--- config.mk ---
export PLATFORM = ihp-sg13g2
export DESIGN_NAME = mem_bank_writer
export DESIGN_NICKNAME = d
export VERILOG_FILES = /design/src/rtl/mem_bank_pkg.sv /design/src/rtl/mem_bank_writer_desc_fifo.sv /design/src/rtl/mem_bank_writer.sv
export SDC_FILE = /design/constraint.sdc
export NUM_CORES = 1
export LEC_CHECK = 0
export BUFFER_PORTS_ARGS = -buffer_cell sg13g2_buf_2
export CAP_MARGIN = 30
export CORE_MARGIN = 35
export CORE_UTILIZATION = 58
export CTS_CLUSTER_SIZE = 6
export DETAILED_ROUTE_END_ITERATION = 8
export PLACE_DENSITY = 0.8
export SLEW_MARGIN = 0
export SYNTH_ARGS = -nofsm -noshare
export SYNTH_HDL_FRONTEND = slang
export SYNTH_SLANG_ARGS = --single-unit
--- constraint.sdc ---
create_clock -name i_clk -period 2.6 [get_ports i_clk]
set_input_delay 0.26 -clock i_clk [delete_from_list [all_inputs] [get_ports i_clk]]
set_output_delay 0.26 -clock i_clk [all_outputs]
set_load 0.02 [all_outputs]
--- src/rtl/mem_bank_pkg.sv ---
// mem_bank_pkg: shared encodings, field widths and descriptor type for the
// bank writer and its descriptor FIFO.
package mem_bank_pkg;

    localparam int unsigned PORT_W   = 2;
    localparam int unsigned SLOT_W   = 4;
    localparam int unsigned OFF_W    = 9;
    localparam int unsigned ADDR_W   = SLOT_W + OFF_W;
    localparam int unsigned LEN_W    = 12;
    localparam int unsigned CNT_W    = 10;
    localparam int unsigned RUNT_LEN = 64;

    typedef enum logic [1:0] {
        INFO_MID   = 2'b00,
        INFO_SOF   = 2'b01,
        INFO_EOF   = 2'b10,
        INFO_SOEOF = 2'b11
    } info_t;

    typedef enum logic [PORT_W-1:0] {
        PORT_0      = 2'b00,
        PORT_1      = 2'b01,
        PORT_UNUSED = 2'b10,
        PORT_3      = 2'b11
    } port_code_t;

    typedef enum logic [1:0] {
        CTX_IDLE,
        CTX_WRITE,
        CTX_DROP
    } ctx_state_t;

    typedef struct packed {
        logic [SLOT_W-1:0] slot;
        logic [LEN_W-1:0]  len;
        logic [PORT_W-1:0] port;
    } desc_t;

    // Byte length of a frame whose last word arrives after `words` full words.
    function automatic logic [LEN_W-1:0] frame_len(input logic [CNT_W-1:0] words,
                                                   input logic [1:0]       extra);
        logic [LEN_W-1:0] tail;
        tail = (extra == 2'd0) ? LEN_W'(4) : LEN_W'(extra);
        return {words, 2'b00} + tail;
    endfunction

endpackage

--- src/rtl/mem_bank_writer_desc_fifo.sv ---
// desc_fifo: synchronous descriptor FIFO with valid/ready output side.
// Head fields read as zero while the FIFO is empty.
module desc_fifo
    import mem_bank_pkg::*;
#(
    parameter int unsigned pDEPTH   = 4,
    parameter int unsigned CNT_BITS = $clog2(pDEPTH + 1)
) (
    input  logic                i_clk,
    input  logic                i_reset,
    input  logic                i_push,
    input  desc_t               i_desc,
    input  logic                i_ready,
    output logic                o_valid,
    output desc_t               o_desc,
    output logic [CNT_BITS-1:0] o_count
);

    localparam int unsigned      PTR_W = (pDEPTH > 1) ? $clog2(pDEPTH) : 1;
    localparam logic [PTR_W-1:0] LAST  = PTR_W'(pDEPTH - 1);

    desc_t               mem [pDEPTH];
    logic [PTR_W-1:0]    wr_ptr;
    logic [PTR_W-1:0]    rd_ptr;
    logic [CNT_BITS-1:0] count;
    logic                do_push;
    logic                do_pop;

    assign do_pop  = (count != '0) && i_ready;
    assign do_push = i_push && (count != CNT_BITS'(pDEPTH));

    // Pointer and occupancy bookkeeping.
    always_ff @(posedge i_clk) begin
        if (i_reset) begin
            wr_ptr <= '0;
            rd_ptr <= '0;
            count  <= '0;
        end else begin
            if (do_push) begin
                wr_ptr <= (wr_ptr == LAST) ? '0 : wr_ptr + 1'b1;
            end
            if (do_pop) begin
                rd_ptr <= (rd_ptr == LAST) ? '0 : rd_ptr + 1'b1;
            end
            count <= count + CNT_BITS'(do_push) - CNT_BITS'(do_pop);
        end
    end

    // Descriptor storage; contents are only observed through the valid gate.
    always_ff @(posedge i_clk) begin
        if (do_push) begin
            mem[wr_ptr] <= i_desc;
        end
    end

    assign o_valid = (count != '0);
    assign o_desc  = o_valid ? mem[rd_ptr] : '0;
    assign o_count = count;

endmodule

--- src/rtl/mem_bank_writer.sv ---
// mem_bank_writer: writes arbiter frame words into a slot-organised bank
// SRAM, keeps per-port write context, allocates/reclaims slots and emits
// one descriptor per accepted frame.
// Optional build macro MEM_WR_RUNT_DROP_EN: frames shorter than 64 bytes
// are dropped instead of forwarded.
module mem_bank_writer
    import mem_bank_pkg::*;
#(
    parameter int unsigned pPORT_WIDTH = 4,
    parameter int unsigned pDATA_W     = 32,
    parameter int unsigned pSLOT_NUM   = 16,
    parameter int unsigned pSLOT_WORDS = 512,
    parameter int unsigned pDESC_DEPTH = 4
) (
    input  logic               i_clk,
    input  logic               i_reset,
    input  logic               i_en_mem,
    input  logic [pDATA_W-1:0] i_data,
    input  logic [PORT_W-1:0]  i_port_num,
    input  logic [1:0]         i_info_port,
    input  logic [1:0]         i_extra_byte,
    output logic               o_mem_we,
    output logic [ADDR_W-1:0]  o_mem_addr,
    output logic [pDATA_W-1:0] o_mem_wdata,
    output logic               o_desc_valid,
    output logic [SLOT_W-1:0]  o_desc_slot,
    output logic [LEN_W-1:0]   o_desc_len,
    output logic [PORT_W-1:0]  o_desc_port,
    input  logic               i_desc_ready,
    input  logic               i_free_valid,
    input  logic [SLOT_W-1:0]  i_free_slot,
    output logic               o_drop,
    output logic [15:0]        o_drop_cnt
);

`ifdef MEM_WR_RUNT_DROP_EN
    localparam bit RUNT_DROP = 1'b1;
`else
    localparam bit RUNT_DROP = 1'b0;
`endif

    localparam int unsigned      FIFO_CNT_W   = $clog2(pDESC_DEPTH + 1);
    localparam int unsigned      OCC_W        = FIFO_CNT_W + 1;
    localparam logic [CNT_W-1:0] SLOT_WORDS_C = CNT_W'(pSLOT_WORDS);

    ctx_state_t          ctx_st   [pPORT_WIDTH];
    logic [SLOT_W-1:0]   ctx_slot [pPORT_WIDTH];
    logic [CNT_W-1:0]    ctx_cnt  [pPORT_WIDTH];
    logic [pSLOT_NUM-1:0] free_map;

    ctx_state_t          cur_st, nx_st;
    logic [SLOT_W-1:0]   cur_slot, nx_slot;
    logic [CNT_W-1:0]    cur_cnt, nx_cnt;

    logic                word_ok, is_sof, is_eof;
    logic                alloc_ok;
    logic [SLOT_W-1:0]   alloc_slot;
    logic [pSLOT_NUM-1:0] ret_mask, take_mask, ext_mask;
    logic                wr_en;
    logic [ADDR_W-1:0]   wr_addr;
    logic                drop_old, drop_new;
    logic [LEN_W-1:0]    word_len;
    logic                runt;
    logic                push;
    desc_t               push_desc;
    logic [16:0]         drop_sum;

    logic                pend_valid;
    desc_t               pend_desc;
    logic                fifo_valid;
    logic                fifo_pop;
    desc_t               fifo_head;
    logic [FIFO_CNT_W-1:0] fifo_cnt;
    logic [OCC_W-1:0]    occ_after;
    logic                desc_full;

    assign word_ok  = i_en_mem && (i_port_num != PORT_UNUSED);
    assign is_sof   = (i_info_port == INFO_SOF) || (i_info_port == INFO_SOEOF);
    assign is_eof   = (i_info_port == INFO_EOF) || (i_info_port == INFO_SOEOF);
    assign fifo_pop = fifo_valid && i_desc_ready;

    // A descriptor accepted this cycle lands in the FIFO one cycle later, so
    // the full test counts the staged entry and the pop happening now.
    assign occ_after = OCC_W'(fifo_cnt) + OCC_W'(pend_valid) - OCC_W'(fifo_pop);
    assign desc_full = (occ_after >= OCC_W'(pDESC_DEPTH));

    assign drop_sum = {1'b0, o_drop_cnt} + 17'(drop_old) + 17'(drop_new);

    // Lowest-index free slot and the external release mask.
    always_comb begin
        alloc_ok   = 1'b0;
        alloc_slot = '0;
        ext_mask   = '0;
        for (int unsigned i = 0; i < pSLOT_NUM; i++) begin
            if (free_map[i] && !alloc_ok) begin
                alloc_ok   = 1'b1;
                alloc_slot = SLOT_W'(i);
            end
        end
        if (i_free_valid) begin
            ext_mask[i_free_slot] = 1'b1;
        end
    end

    // Next context, SRAM write, slot bookkeeping and descriptor for this word.
    // An SOF aborts any frame in progress and then starts fresh from the
    // start-of-cycle bitmap, so it may record two drops in one cycle.
    always_comb begin
        cur_st    = ctx_st[i_port_num];
        cur_slot  = ctx_slot[i_port_num];
        cur_cnt   = ctx_cnt[i_port_num];
        nx_st     = cur_st;
        nx_slot   = cur_slot;
        nx_cnt    = cur_cnt;
        wr_en     = 1'b0;
        wr_addr   = '0;
        drop_old  = 1'b0;
        drop_new  = 1'b0;
        ret_mask  = '0;
        take_mask = '0;
        push      = 1'b0;
        push_desc = '0;
        word_len  = '0;
        runt      = 1'b0;
        if (word_ok) begin
            if (is_sof) begin
                if (cur_st == CTX_WRITE) begin
                    drop_old           = 1'b1;
                    ret_mask[cur_slot] = 1'b1;
                end
                word_len = frame_len('0, i_extra_byte);
                runt     = RUNT_DROP && (word_len < LEN_W'(RUNT_LEN));
                if (!alloc_ok) begin
                    drop_new = 1'b1;
                    nx_st    = is_eof ? CTX_IDLE : CTX_DROP;
                end else begin
                    wr_en   = 1'b1;
                    wr_addr = {alloc_slot, {OFF_W{1'b0}}};
                    if (is_eof) begin
                        nx_st = CTX_IDLE;
                        if (desc_full || runt) begin
                            drop_new = 1'b1;
                        end else begin
                            take_mask[alloc_slot] = 1'b1;
                            push      = 1'b1;
                            push_desc = '{slot: alloc_slot, len: word_len, port: i_port_num};
                        end
                    end else begin
                        take_mask[alloc_slot] = 1'b1;
                        nx_st   = CTX_WRITE;
                        nx_slot = alloc_slot;
                        nx_cnt  = CNT_W'(1);
                    end
                end
            end else begin
                case (cur_st)
                    CTX_WRITE: begin
                        word_len = frame_len(cur_cnt, i_extra_byte);
                        runt     = RUNT_DROP && (word_len < LEN_W'(RUNT_LEN));
                        if (cur_cnt >= SLOT_WORDS_C) begin
                            drop_old           = 1'b1;
                            ret_mask[cur_slot] = 1'b1;
                            nx_st              = CTX_DROP;
                        end else begin
                            wr_en   = 1'b1;
                            wr_addr = {cur_slot, cur_cnt[OFF_W-1:0]};
                            if (is_eof) begin
                                nx_st = CTX_IDLE;
                                if (desc_full || runt) begin
                                    drop_old           = 1'b1;
                                    ret_mask[cur_slot] = 1'b1;
                                end else begin
                                    push      = 1'b1;
                                    push_desc = '{slot: cur_slot, len: word_len, port: i_port_num};
                                end
                            end else begin
                                nx_cnt = cur_cnt + 1'b1;
                            end
                        end
                    end
                    CTX_DROP: begin
                        if (is_eof) begin
                            nx_st = CTX_IDLE;
                        end
                    end
                    default: begin
                    end
                endcase
            end
        end
    end

    // Context, bitmap, registered SRAM port, drop reporting and descriptor staging.
    always_ff @(posedge i_clk) begin
        if (i_reset) begin
            for (int unsigned p = 0; p < pPORT_WIDTH; p++) begin
                ctx_st[p]   <= CTX_IDLE;
                ctx_slot[p] <= '0;
                ctx_cnt[p]  <= '0;
            end
            free_map    <= '1;
            o_mem_we    <= 1'b0;
            o_mem_addr  <= '0;
            o_mem_wdata <= '0;
            o_drop      <= 1'b0;
            o_drop_cnt  <= '0;
            pend_valid  <= 1'b0;
            pend_desc   <= '0;
        end else begin
            if (word_ok) begin
                ctx_st[i_port_num]   <= nx_st;
                ctx_slot[i_port_num] <= nx_slot;
                ctx_cnt[i_port_num]  <= nx_cnt;
            end
            free_map    <= (free_map | ret_mask | ext_mask) & ~take_mask;
            o_mem_we    <= wr_en;
            o_mem_addr  <= wr_addr;
            o_mem_wdata <= i_data;
            o_drop      <= drop_old || drop_new;
            o_drop_cnt  <= drop_sum[16] ? '1 : drop_sum[15:0];
            pend_valid  <= push;
            pend_desc   <= push_desc;
        end
    end

    desc_fifo #(
        .pDEPTH   (pDESC_DEPTH),
        .CNT_BITS (FIFO_CNT_W)
    ) u_desc_fifo (
        .i_clk   (i_clk),
        .i_reset (i_reset),
        .i_push  (pend_valid),
        .i_desc  (pend_desc),
        .i_ready (i_desc_ready),
        .o_valid (fifo_valid),
        .o_desc  (fifo_head),
        .o_count (fifo_cnt)
    );

    assign o_desc_valid = fifo_valid;
    assign o_desc_slot  = fifo_head.slot;
    assign o_desc_len   = fifo_head.len;
    assign o_desc_port  = fifo_head.port;

endmodule

==> results.cfg, run 1 <==
[timing]
slew_violations = 0
setup-violations-final = 0
fmax_mhz = 490
period_share = 0.785
tns_ns = 0
finalHoldViolCount = 0
hold_ws_ns = 0.110
period_minus_slack_ns = 2.04
max_slew.worst_pin.slew_ns = 0.482
relSlewSlack = 0.808
fin_skew_ns = 0.00827
fanout_violations = 0
rsz0062_at_grt = false

[placed_design]
portBuffers = 128
hpwl_microns = 29300
place_congestion = 0.503

[power]
peakVddDrop_mv = 6.97
p_switching_uw = 1280
seqPwrFrac = 0.553
p_clk_frac = 0.416
p_int_uw = 7320
p_leak_uw = 0.740
power_density_mw_per_mm2 = 353
combPwrFrac = 0.031
power_uw = 8600
p_sw_frac = 0.149

[grt]
grt_max_degree = 9
grt_use_total = 0.0753
grt-ovfl-total = 0
grt_pass1_vias = 8415
antenna_found_initial = 0
grt_pass1_wl_microns = 58100

[floorplan]
num_rows = 48
start_util = 0.594
die_h_microns = 255
coreArea_sq_mm = 0.0335
die_area_sq_mm = 0.0652
die_w_microns = 255
ios = 129
well_tap_count = 0

[routing]
drtIter0Drc = 373
drc = 0
dr_total_vias = 8211
drtPass1Iterations = 6
vias_per_cell = 5.88
wirelength_microns = 37900
routedWlPerCell_microns = 27.1
drtAntennaViolNets = 0

[synthesis]
synth_xor_xnor_area_share = 0.00802
synthMuxAreaShare = 0.123
syn_avg_cell_area_sq_um = 19.5
synth-seq-area-share = 0.558
synth.distinct_cells = 38
syn_area_sq_mm = 0.0199
ys.warnings.count = 1
synth-seq-cells = 227
synth_comb_area_leader = simple AND/OR/NAND/NOR gates
synthCells = 1019
synth-compound-area-share = 0.0845
synth_simple_gate_area_share = 0.175

[cells_and_area]
final_cell_mix = 227 x dfrbpq_1, 227 x tiehi, 129 x buf_2, 95 x mux2_1, 75 x nor2b_1
final_nets = 1443
area_growth_pct = 22.3
fillers = 1421
diodes = 0
drive_above_1_share = 0.137

[clock_network]
post_cts_resized = 0
post-cts-setup-buffers = 0
cts_tree = done
clk_pin_slew_worst_paths_ns = 0.02
ctsLongestPathBuffers = 3
insertion_delay_ns = 0.30
cts_buffers = 47
clkSinkCount = 227
htreeDepth = 3
ctsHoldBuffers = 0
root_buffer = buf_8

[worst_setup_path]
crit_path_cell_trace = nand3b_1 > a221oi_1 > or3_2 > nand4_1 > a21oi_2 > nand4_1 > nand3_1
worstSetupPathType = flip-flop to flip-flop
worstPathRequired_ns = 2.77
crit_top_cell = nand4_1
end_kind = flip-flop
cpPeakStageDelay_ns = 0.39
crit_path_top_delay_cell = nand4_1
start_kind = flip-flop
rrSetupSlack_ns = 0.56
worst-path-max-fanout = 7
cp.arrival_ns = 2.21

[status]
status = finished clean

[min_path]
min_path_type = input port to flip-flop

[job]
max_cap_violations = 0
-- synth_stat cells --
cell | instances | area share
nand3_1 | 48 | 0.022
or3_1 | 1 | 0.00064
nand2_1 | 63 | 0.023
nand2b_1 | 12 | 0.0055
or4_2 | 3 | 0.0025
or4_1 | 1 | 0.00073
or2_1 | 17 | 0.0077
a21oi_1 | 42 | 0.019
and4_1 | 4 | 0.0029
mux4_1 | 18 | 0.034
nor2_1 | 54 | 0.020
xor2_1 | 4 | 0.0029
and2_1 | 24 | 0.011
buf_4 | 6 | 0.0044
buf_8 | 4 | 0.0047
tiehi | 1 | 0.00036
buf_16 | 2 | 0.0046
xnor2_1 | 7 | 0.0051
nor3_1 | 30 | 0.014
buf_1 | 62 | 0.023
nor4_2 | 5 | 0.0055
a21oi_2 | 1 | 0.00073
mux2_2 | 2 | 0.0020
dfrbpq_1 | 227 | 0.56
buf_2 | 13 | 0.0059
mux2_1 | 95 | 0.087
or3_2 | 1 | 0.00073
nand2_2 | 1 | 0.00055
nor2b_1 | 75 | 0.034
a21o_1 | 12 | 0.0077
nor4_1 | 10 | 0.0055
and3_1 | 17 | 0.011
nand4_1 | 10 | 0.0055
inv_1 | 32 | 0.0087
nand3b_1 | 5 | 0.0032
o21ai_1 | 72 | 0.033
a221oi_1 | 19 | 0.014
a22oi_1 | 19 | 0.010
-- kinds of logic (layout without fill, tap and decap cells) --
group	count (synthesis)	in the layout
AND/OR/NAND/NOR	381	381
flip-flops	227	227
AO/OA/AOI/OAI	165	165
buffers and inverters	119	271
multiplexers	115	115
XOR/XNOR	11	11
other	1	227
-- final cells by class --
type,instances,area [sq um],share of cell area
clock inverter,1,5.44,0.000223
inverter,32,174,0.00715
multi-input combinational,672,7780,0.319
sequential,227,11100,0.456
clock buffer,49,2030,0.0832
tie,227,1650,0.0676
timing repair buffer,189,1610,0.0662
-- power by group through the flow --
stage / combinational (uW) / clock, uW / sequential (uW)
6_report: 263 / 3580 / 4760
5_1_grt: 292 / 3730 / 4760
4_1_cts: 257 / 3610 / 4760
3_5_place_dp: 256 / 0 / 4790
3_3_place_gp: 252 / 0 / 4790
2_1_floorplan: 167 / 0 / 4800
-- worst paths after layout --
kind,start,endpoint,cells past startpoint
worst max-delay path,u_desc_fifo.o_count[1],o_drop_cnt[8],7
worst min register to register,ctx_cnt[0][8],ctx_cnt[0][8],2
worst max register to register,u_desc_fifo.o_count[1],o_drop_cnt[8],7
worst min-delay path,i_data[6],o_mem_wdata[6],2
-- critical path, delay by kind of cell (launching register included) --
kind               cells  cell delay (ns)
AOI/OAI and AO/OA      2             0.55
and+or+nand+nor        5             1.12
DFF                    1             0.23
-- metal layers --
layer / share of wire / wire [microns] / track usage / vias to the layer above
Metal5: 0.00053 / 20 / 0 / -
Metal1: - / - / - / 4297
Metal3: 0.40 / 15100 / 0.108 / 233
Metal4: 0.037 / 1410 / 0 / 5
Metal2: 0.56 / 21400 / 0.202 / 3676
-- registers in the layout, indices dropped and copies added (netlist names), 3 cells and up, named ones only --
| name | cells |
|---|---|
| o_mem_wdata | 32 |
| u_desc_fifo.mem | 72 |
| free_map | 16 |
| ctx_cnt | 30 |
| ctx_slot | 12 |
| ctx_st | 6 |
| o_drop_cnt | 16 |
| pend_desc | 18 |
| o_mem_addr | 13 |
| u_desc_fifo.o_count | 3 |
-- stage by stage --
| step | util | cell area, sq um | instances | worst slack [ns] |
|---|---|---|---|---|
| after global routing | 0.727 | 24400 | 1397 | 0.336 |
| after detailed placement | 0.666 | 22300 | 1347 | 0.427 |
| final | 0.727 | 24400 | 1397 | 0.560 |
| after floorplan | - | 21600 | 1245 | 0.957 |
| after CTS | 0.727 | 24400 | 1397 | 0.557 |
| after global placement | 0.666 | 22300 | 1347 | 0.503 |
(Power assumes the default switching activity.)
==> run 2, diff against run 1 <==
--- a/config.mk
+++ b/config.mk
@@ -8,10 +8,10 @@
 export BUFFER_PORTS_ARGS = -buffer_cell sg13g2_buf_2
 export CAP_MARGIN = 30
 export CORE_MARGIN = 35
-export CORE_UTILIZATION = 58
+export CORE_UTILIZATION = 52
 export CTS_CLUSTER_SIZE = 6
 export DETAILED_ROUTE_END_ITERATION = 8
-export PLACE_DENSITY = 0.8
+export PLACE_DENSITY = 0.76
 export SLEW_MARGIN = 0
 export SYNTH_ARGS = -nofsm -noshare
 export SYNTH_HDL_FRONTEND = slang
==> constraint.sdc (replaced) <==
create_clock -name i_clk -period 1.83 [get_ports i_clk]
set_input_delay 0.183 -clock i_clk [delete_from_list [all_inputs] [get_ports i_clk]]
set_output_delay 0.183 -clock i_clk [all_outputs]
set_load 0.02 [all_outputs]
==> run 2 against run 1 <==
Against the previous run: sequential power rose by 42%; worst setup slack worse by 0.38 ns; wire length up 2.8%; combinational power grew 55%; critical path depth up 2; power rose by 43%; clock power increased by 43%; utilization decreased by 6.2 points; critical endpoint is now o_drop_cnt[13]; largest cell class unchanged; largest power group unchanged.
==> results.cfg, run 2 (same netlist as run 1, synthesis figures left out) <==
[floorplan]
coreArea_sq_mm = 0.0377
start_util = 0.529
die_h_microns = 266
well_tap_count = 0
num_rows = 51
ios = 129
die_w_microns = 266
die_area_sq_mm = 0.0706

[worst_setup_path]
cp.arrival_ns = 1.81
start_kind = flip-flop
worst-path-max-fanout = 7
crit_path_cell_trace = nand3b_1 > a221oi_1 > buf_2 > a21o_1 > nand4_1 > buf_1 > a21oi_2 > nand4_1 > a221oi_1
cp_num_buf_inv = 2
crit_path_top_delay_cell = dfrbpq_1
cp_top_family = compound AO/OA/AOI/OAI gates
cpPeakStageDelay_ns = 0.23
worstSetupPathType = flip-flop to flip-flop
worstPathRequired_ns = 1.99
end_kind = flip-flop

[timing]
slew_violations = 0
finalHoldViolCount = 0
fin_skew_ns = 0.0112
fanout_violations = 0
period_minus_slack_ns = 1.65
rsz0062_at_grt = false
fmax_mhz = 604
setup-violations-final = 0
period_share = 0.904
max_slew.worst_pin.slew_ns = 0.406
relSlewSlack = 0.838

[routing]
drtAntennaViolNets = 0
wirelength_microns = 39000
dr_total_vias = 8355
drtIter0Drc = 470
drtPass1Iterations = 4
routedWlPerCell_microns = 26.7
drc = 0
vias_per_cell = 5.73

[cells_and_area]
final_area_sq_mm = 0.0250
largest_register_ff_count = 72
regMostFlops = u_desc_fifo.mem
final_nets = 1504
reg_top3 = u_desc_fifo.mem (72), o_mem_wdata (32), ctx_cnt (30)
final_cell_mix = 227 x dfrbpq_1, 227 x tiehi, 135 x buf_2, 95 x mux2_1, 92 x buf_1
diodes = 0
area_growth_pct = 25.7
drive_above_1_share = 0.139

[grt]
grt_use_total = 0.0709
antenna_found_initial = 0
grt_pass1_wl_microns = 58200
grt_pass1_vias = 8455
grt-ovfl-total = 0
grt_max_degree = 9

[placed_design]
place_congestion = 0.514
hpwl_microns = 30200
placed_cell_area_sq_mm = 0.0227
portBuffers = 128

[clock_network]
clkSinkCount = 227
cts_buffers = 47
htreeDepth = 3
cts_tree = done
insertion_delay_ns = 0.31
clk_pin_slew_worst_paths_ns = 0.02
root_buffer = buf_8
ctsLongestPathBuffers = 3

[status]
status = finished clean

[job]
max_cap_violations = 0

[power]
power_density_mw_per_mm2 = 490
power_uw = 12300
p_leak_uw = 0.960
peakVddDrop_mv = 12.1

[min_path]
min_path_type = input port to flip-flop
[run 2: metal layers]
layer | wire length, microns | up-vias | part of all wire | GRT usage
Metal5 | 31 | - | 0.00080 | 0
Metal4 | 1140 | 2 | 0.029 | 0.000488
Metal3 | 16100 | 202 | 0.41 | 0.105
Metal2 | 21700 | 3740 | 0.56 | 0.186
Metal1 | - | 4411 | - | -
[run 2: worst paths after layout]
| path | start | end | slack (ns) | depth (start not counted) |
|---|---|---|---|---|
| min reg2reg | ctx_cnt[3][1] | ctx_cnt[3][1] | 0.28 | 2 |
| min | i_data[14] | o_mem_wdata[14] | 0.03 | 2 |
| max | u_desc_fifo.o_count[1] | o_drop_cnt[13] | 0.18 | 9 |
| max reg2reg | u_desc_fifo.o_count[1] | o_drop_cnt[13] | 0.18 | 9 |
[run 2: worst reg2reg max path: cells and delay by family (launching register included)]
kind,cells,stage delay (ns)
AOI/OAI and AO/OA,4,0.60
and+or+nand+nor,3,0.42
DFF,1,0.23
buffers and inverters,2,0.27
[run 2: what timing repair did]
action	in CTS	in global routing
hold buffers	0	19
endpoints found under the setup margin	1	6
resized for setup	0	1
pin swaps	1	1
endpoints found under the hold margin	0	19
setup buffers	1	0
[run 2: layout make-up]
| cell class | instances | area (sq um) |
|---|---|---|
| tie | 227 | 1650 |
| clock inverter | 1 | 5.44 |
| fill | 1729 | 12600 |
| sequential | 227 | 11100 |
| inverter | 32 | 174 |
| timing repair buffer | 250 | 2270 |
| multi-input combinational | 672 | 7790 |
| clock buffer | 49 | 2030 |
[run 2: metrics by stage]
step                      TNS [ns]  setup WS (ns)   util  instances  hold slack (ns)
final                            0          0.175  0.665       1458           0.0328
after detailed placement  -0.00662       -0.00662  0.602       1388            0.280
after global placement           0         0.0217  0.602       1388            0.271
after global routing             0        0.00656  0.665       1458         0.000460
after CTS                        0          0.107  0.656       1439          0.00711
after floorplan                  0          0.264      -       1245            0.260
[run 2: power by group]
part           switching [uW]  internal [uW]  total [uW]
combinational             244            164         408
clock                    1590           3520        5110
sequential               17.6           6740        6760
total                    1850          10400       12300
==> run 3, diff against run 2 <==
==> constraint.sdc (replaced) <==
create_clock -name i_clk -period 1.3 [get_ports i_clk]
set_input_delay 0.13 -clock i_clk [delete_from_list [all_inputs] [get_ports i_clk]]
set_output_delay 0.13 -clock i_clk [all_outputs]
set_load 0.02 [all_outputs]
==> run 3 against run 2 <==
Against the previous run: the run now ends with negative setup slack unresolved; global-route usage grew 0.71 points; sequential power is 41% higher; non-clock buffer count rose by 194; worst hold slack gained 0.10 ns; via count is 11% higher; maximum frequency is 2.9% lower; clock skew rose by 0.0018 ns; clock-buffer cell count increased by 4; critical path type unchanged.
==> results.cfg, run 3 (same netlist as run 1, synthesis figures left out) <==
[status]
status = complete, but fails checks
violations = negative setup slack

[placed_design]
portBuffers = 128
hpwl_microns = 31800
dp_slack_ns = -0.440
place_congestion = 0.507

[timing]
finalHoldViolCount = 0
tns_ns = -20.30
rsz0062_at_grt = true
hold_ws_ns = 0.134
relSlewSlack = 0.870
period_share = 1.31
slew_violations = 0
fin_skew_ns = 0.0130
max_slew.worst_pin.slew_ns = 0.326
fanout_violations = 0
setup-violations-final = 118
fin_ws_ns = -0.404
period_minus_slack_ns = 1.70
fmax_mhz = 587

[grt]
grt_pass1_vias = 9319
use_metal2 = 0.212
grt_use_total = 0.0779
grt_max_degree = 9
busiest_layer = Metal2
antenna_found_initial = 0
metal4_usage = 0.00122
grt-ovfl-total = 0
metal3_usage = 0.109
grt_pass1_wl_microns = 64400

[routing]
drtPass1Iterations = 4
drtIter0Drc = 513
drtAntennaViolNets = 0
dr_total_vias = 9235
wl_metal4_microns = 1770
drc = 0
dr_wl_metal3_microns = 16700
routedWlPerCell_microns = 25.9
wl_metal2_microns = 24400
wirelength_microns = 42800
vias_per_cell = 5.58

[power]
peakVddDrop_mv = 16.6
p_leak_uw = 0.851
power_density_mw_per_mm2 = 632

[min_path]
hold_start = i_reset
min_path_type = input port to flip-flop

[floorplan]
ios = 129
die_h_microns = 266
start_util = 0.529
coreArea_sq_mm = 0.0377
die_w_microns = 266
num_rows = 51
well_tap_count = 0
die_area_sq_mm = 0.0706

[worst_setup_path]
cp.arrival_ns = 1.89
end_kind = flip-flop
crit_start = u_desc_fifo.o_count[1]
worst-path-max-fanout = 8
start_kind = flip-flop
worstPathRequired_ns = 1.48
worstSetupPathType = flip-flop to flip-flop
rr_startpoint = u_desc_fifo.o_count[1]

[clock_network]
cts_tree = done
ctsLongestPathBuffers = 3
root_buffer = buf_8
cts_buffers = 47
clkSinkCount = 227
clk_pin_slew_worst_paths_ns = 0.02
htreeDepth = 3
insertion_delay_ns = 0.30

[cells_and_area]
fillers = 1542
final_nets = 1698
reg_top3 = u_desc_fifo.mem (72), o_mem_wdata (32), ctx_cnt (30)
diodes = 0
final_util = 0.734
layout_commonest_cell = tiehi
area_growth_pct = 38.9
drive_above_1_share = 0.235
largest_register_ff_count = 72
final_cell_mix = 227 x tiehi, 214 x dfrbpq_1, 187 x buf_2, 186 x buf_1, 90 x mux2_1
regMostFlops = u_desc_fifo.mem

[job]
max_cap_violations = 0
## run 3: final timing paths
kind	endpoint	cells after the start	slack, ns
hold reg to reg	ctx_cnt[0][8]	2	0.28
hold / removal	ctx_slot[1][2]	3	0.13
setup / recovery	o_drop_cnt[5]	11	-0.40
setup reg to reg	o_drop_cnt[5]	11	-0.40
## run 3: metal layers
metal | up-vias | part of all wire
Metal5 | - | 0.00049
Metal4 | 2 | 0.041
Metal2 | 4151 | 0.57
Metal3 | 272 | 0.39
Metal1 | 4810 | -
## run 3: power breakdown
group / switching [uW] / internal, uW
Combinational: 389 / 328
Clock: 2250 / 4990
Sequential: 21.5 / 9490
Total: 2660 / 14800
## run 3: repair_timing
action,4_1_cts,5_1_grt
hold endpoints to repair,34,0
endpoints found under the setup margin,121,200
pin swaps,74,40
cloned,0,0
setup buffers,28,23
hold buffers,34,0
gates resized for setup,46,82
## run 3: cell type report
cell class              instances  area [sq um]  share of cell area
clock buffers                  53          2060              0.0743
tie cells                     227          1650              0.0596
multi-input cells             672          8190               0.296
inverters                      32           176             0.00636
flip-flops and latches        227         11100               0.403
clock inverters                 1          5.44            0.000197
repair buffers                444          4440               0.161
## run 3: stage by stage
stage / total power, uW / cell area, sq um / instances
2_1_floorplan: 9950 / 21800 / 1245
3_3_place_gp: 10200 / 24200 / 1528
3_5_place_dp: 10200 / 24200 / 1528
4_1_cts: 17500 / 27200 / 1637
5_1_grt: 17800 / 27700 / 1656
6_report: 17500 / 27700 / 1656
## run 3: critical path: stages, from the launching register on
cell	delay (ns)
dfrbpq_2	0.19
buf_2	0.08
nor2_2	0.08
a221oi_1	0.15
buf_8	0.12
or3_2	0.19
buf_2	0.08
a22oi_1	0.20
a21o_1	0.15
buf_4	0.13
mux2_2	0.18
nand3_1	0.04
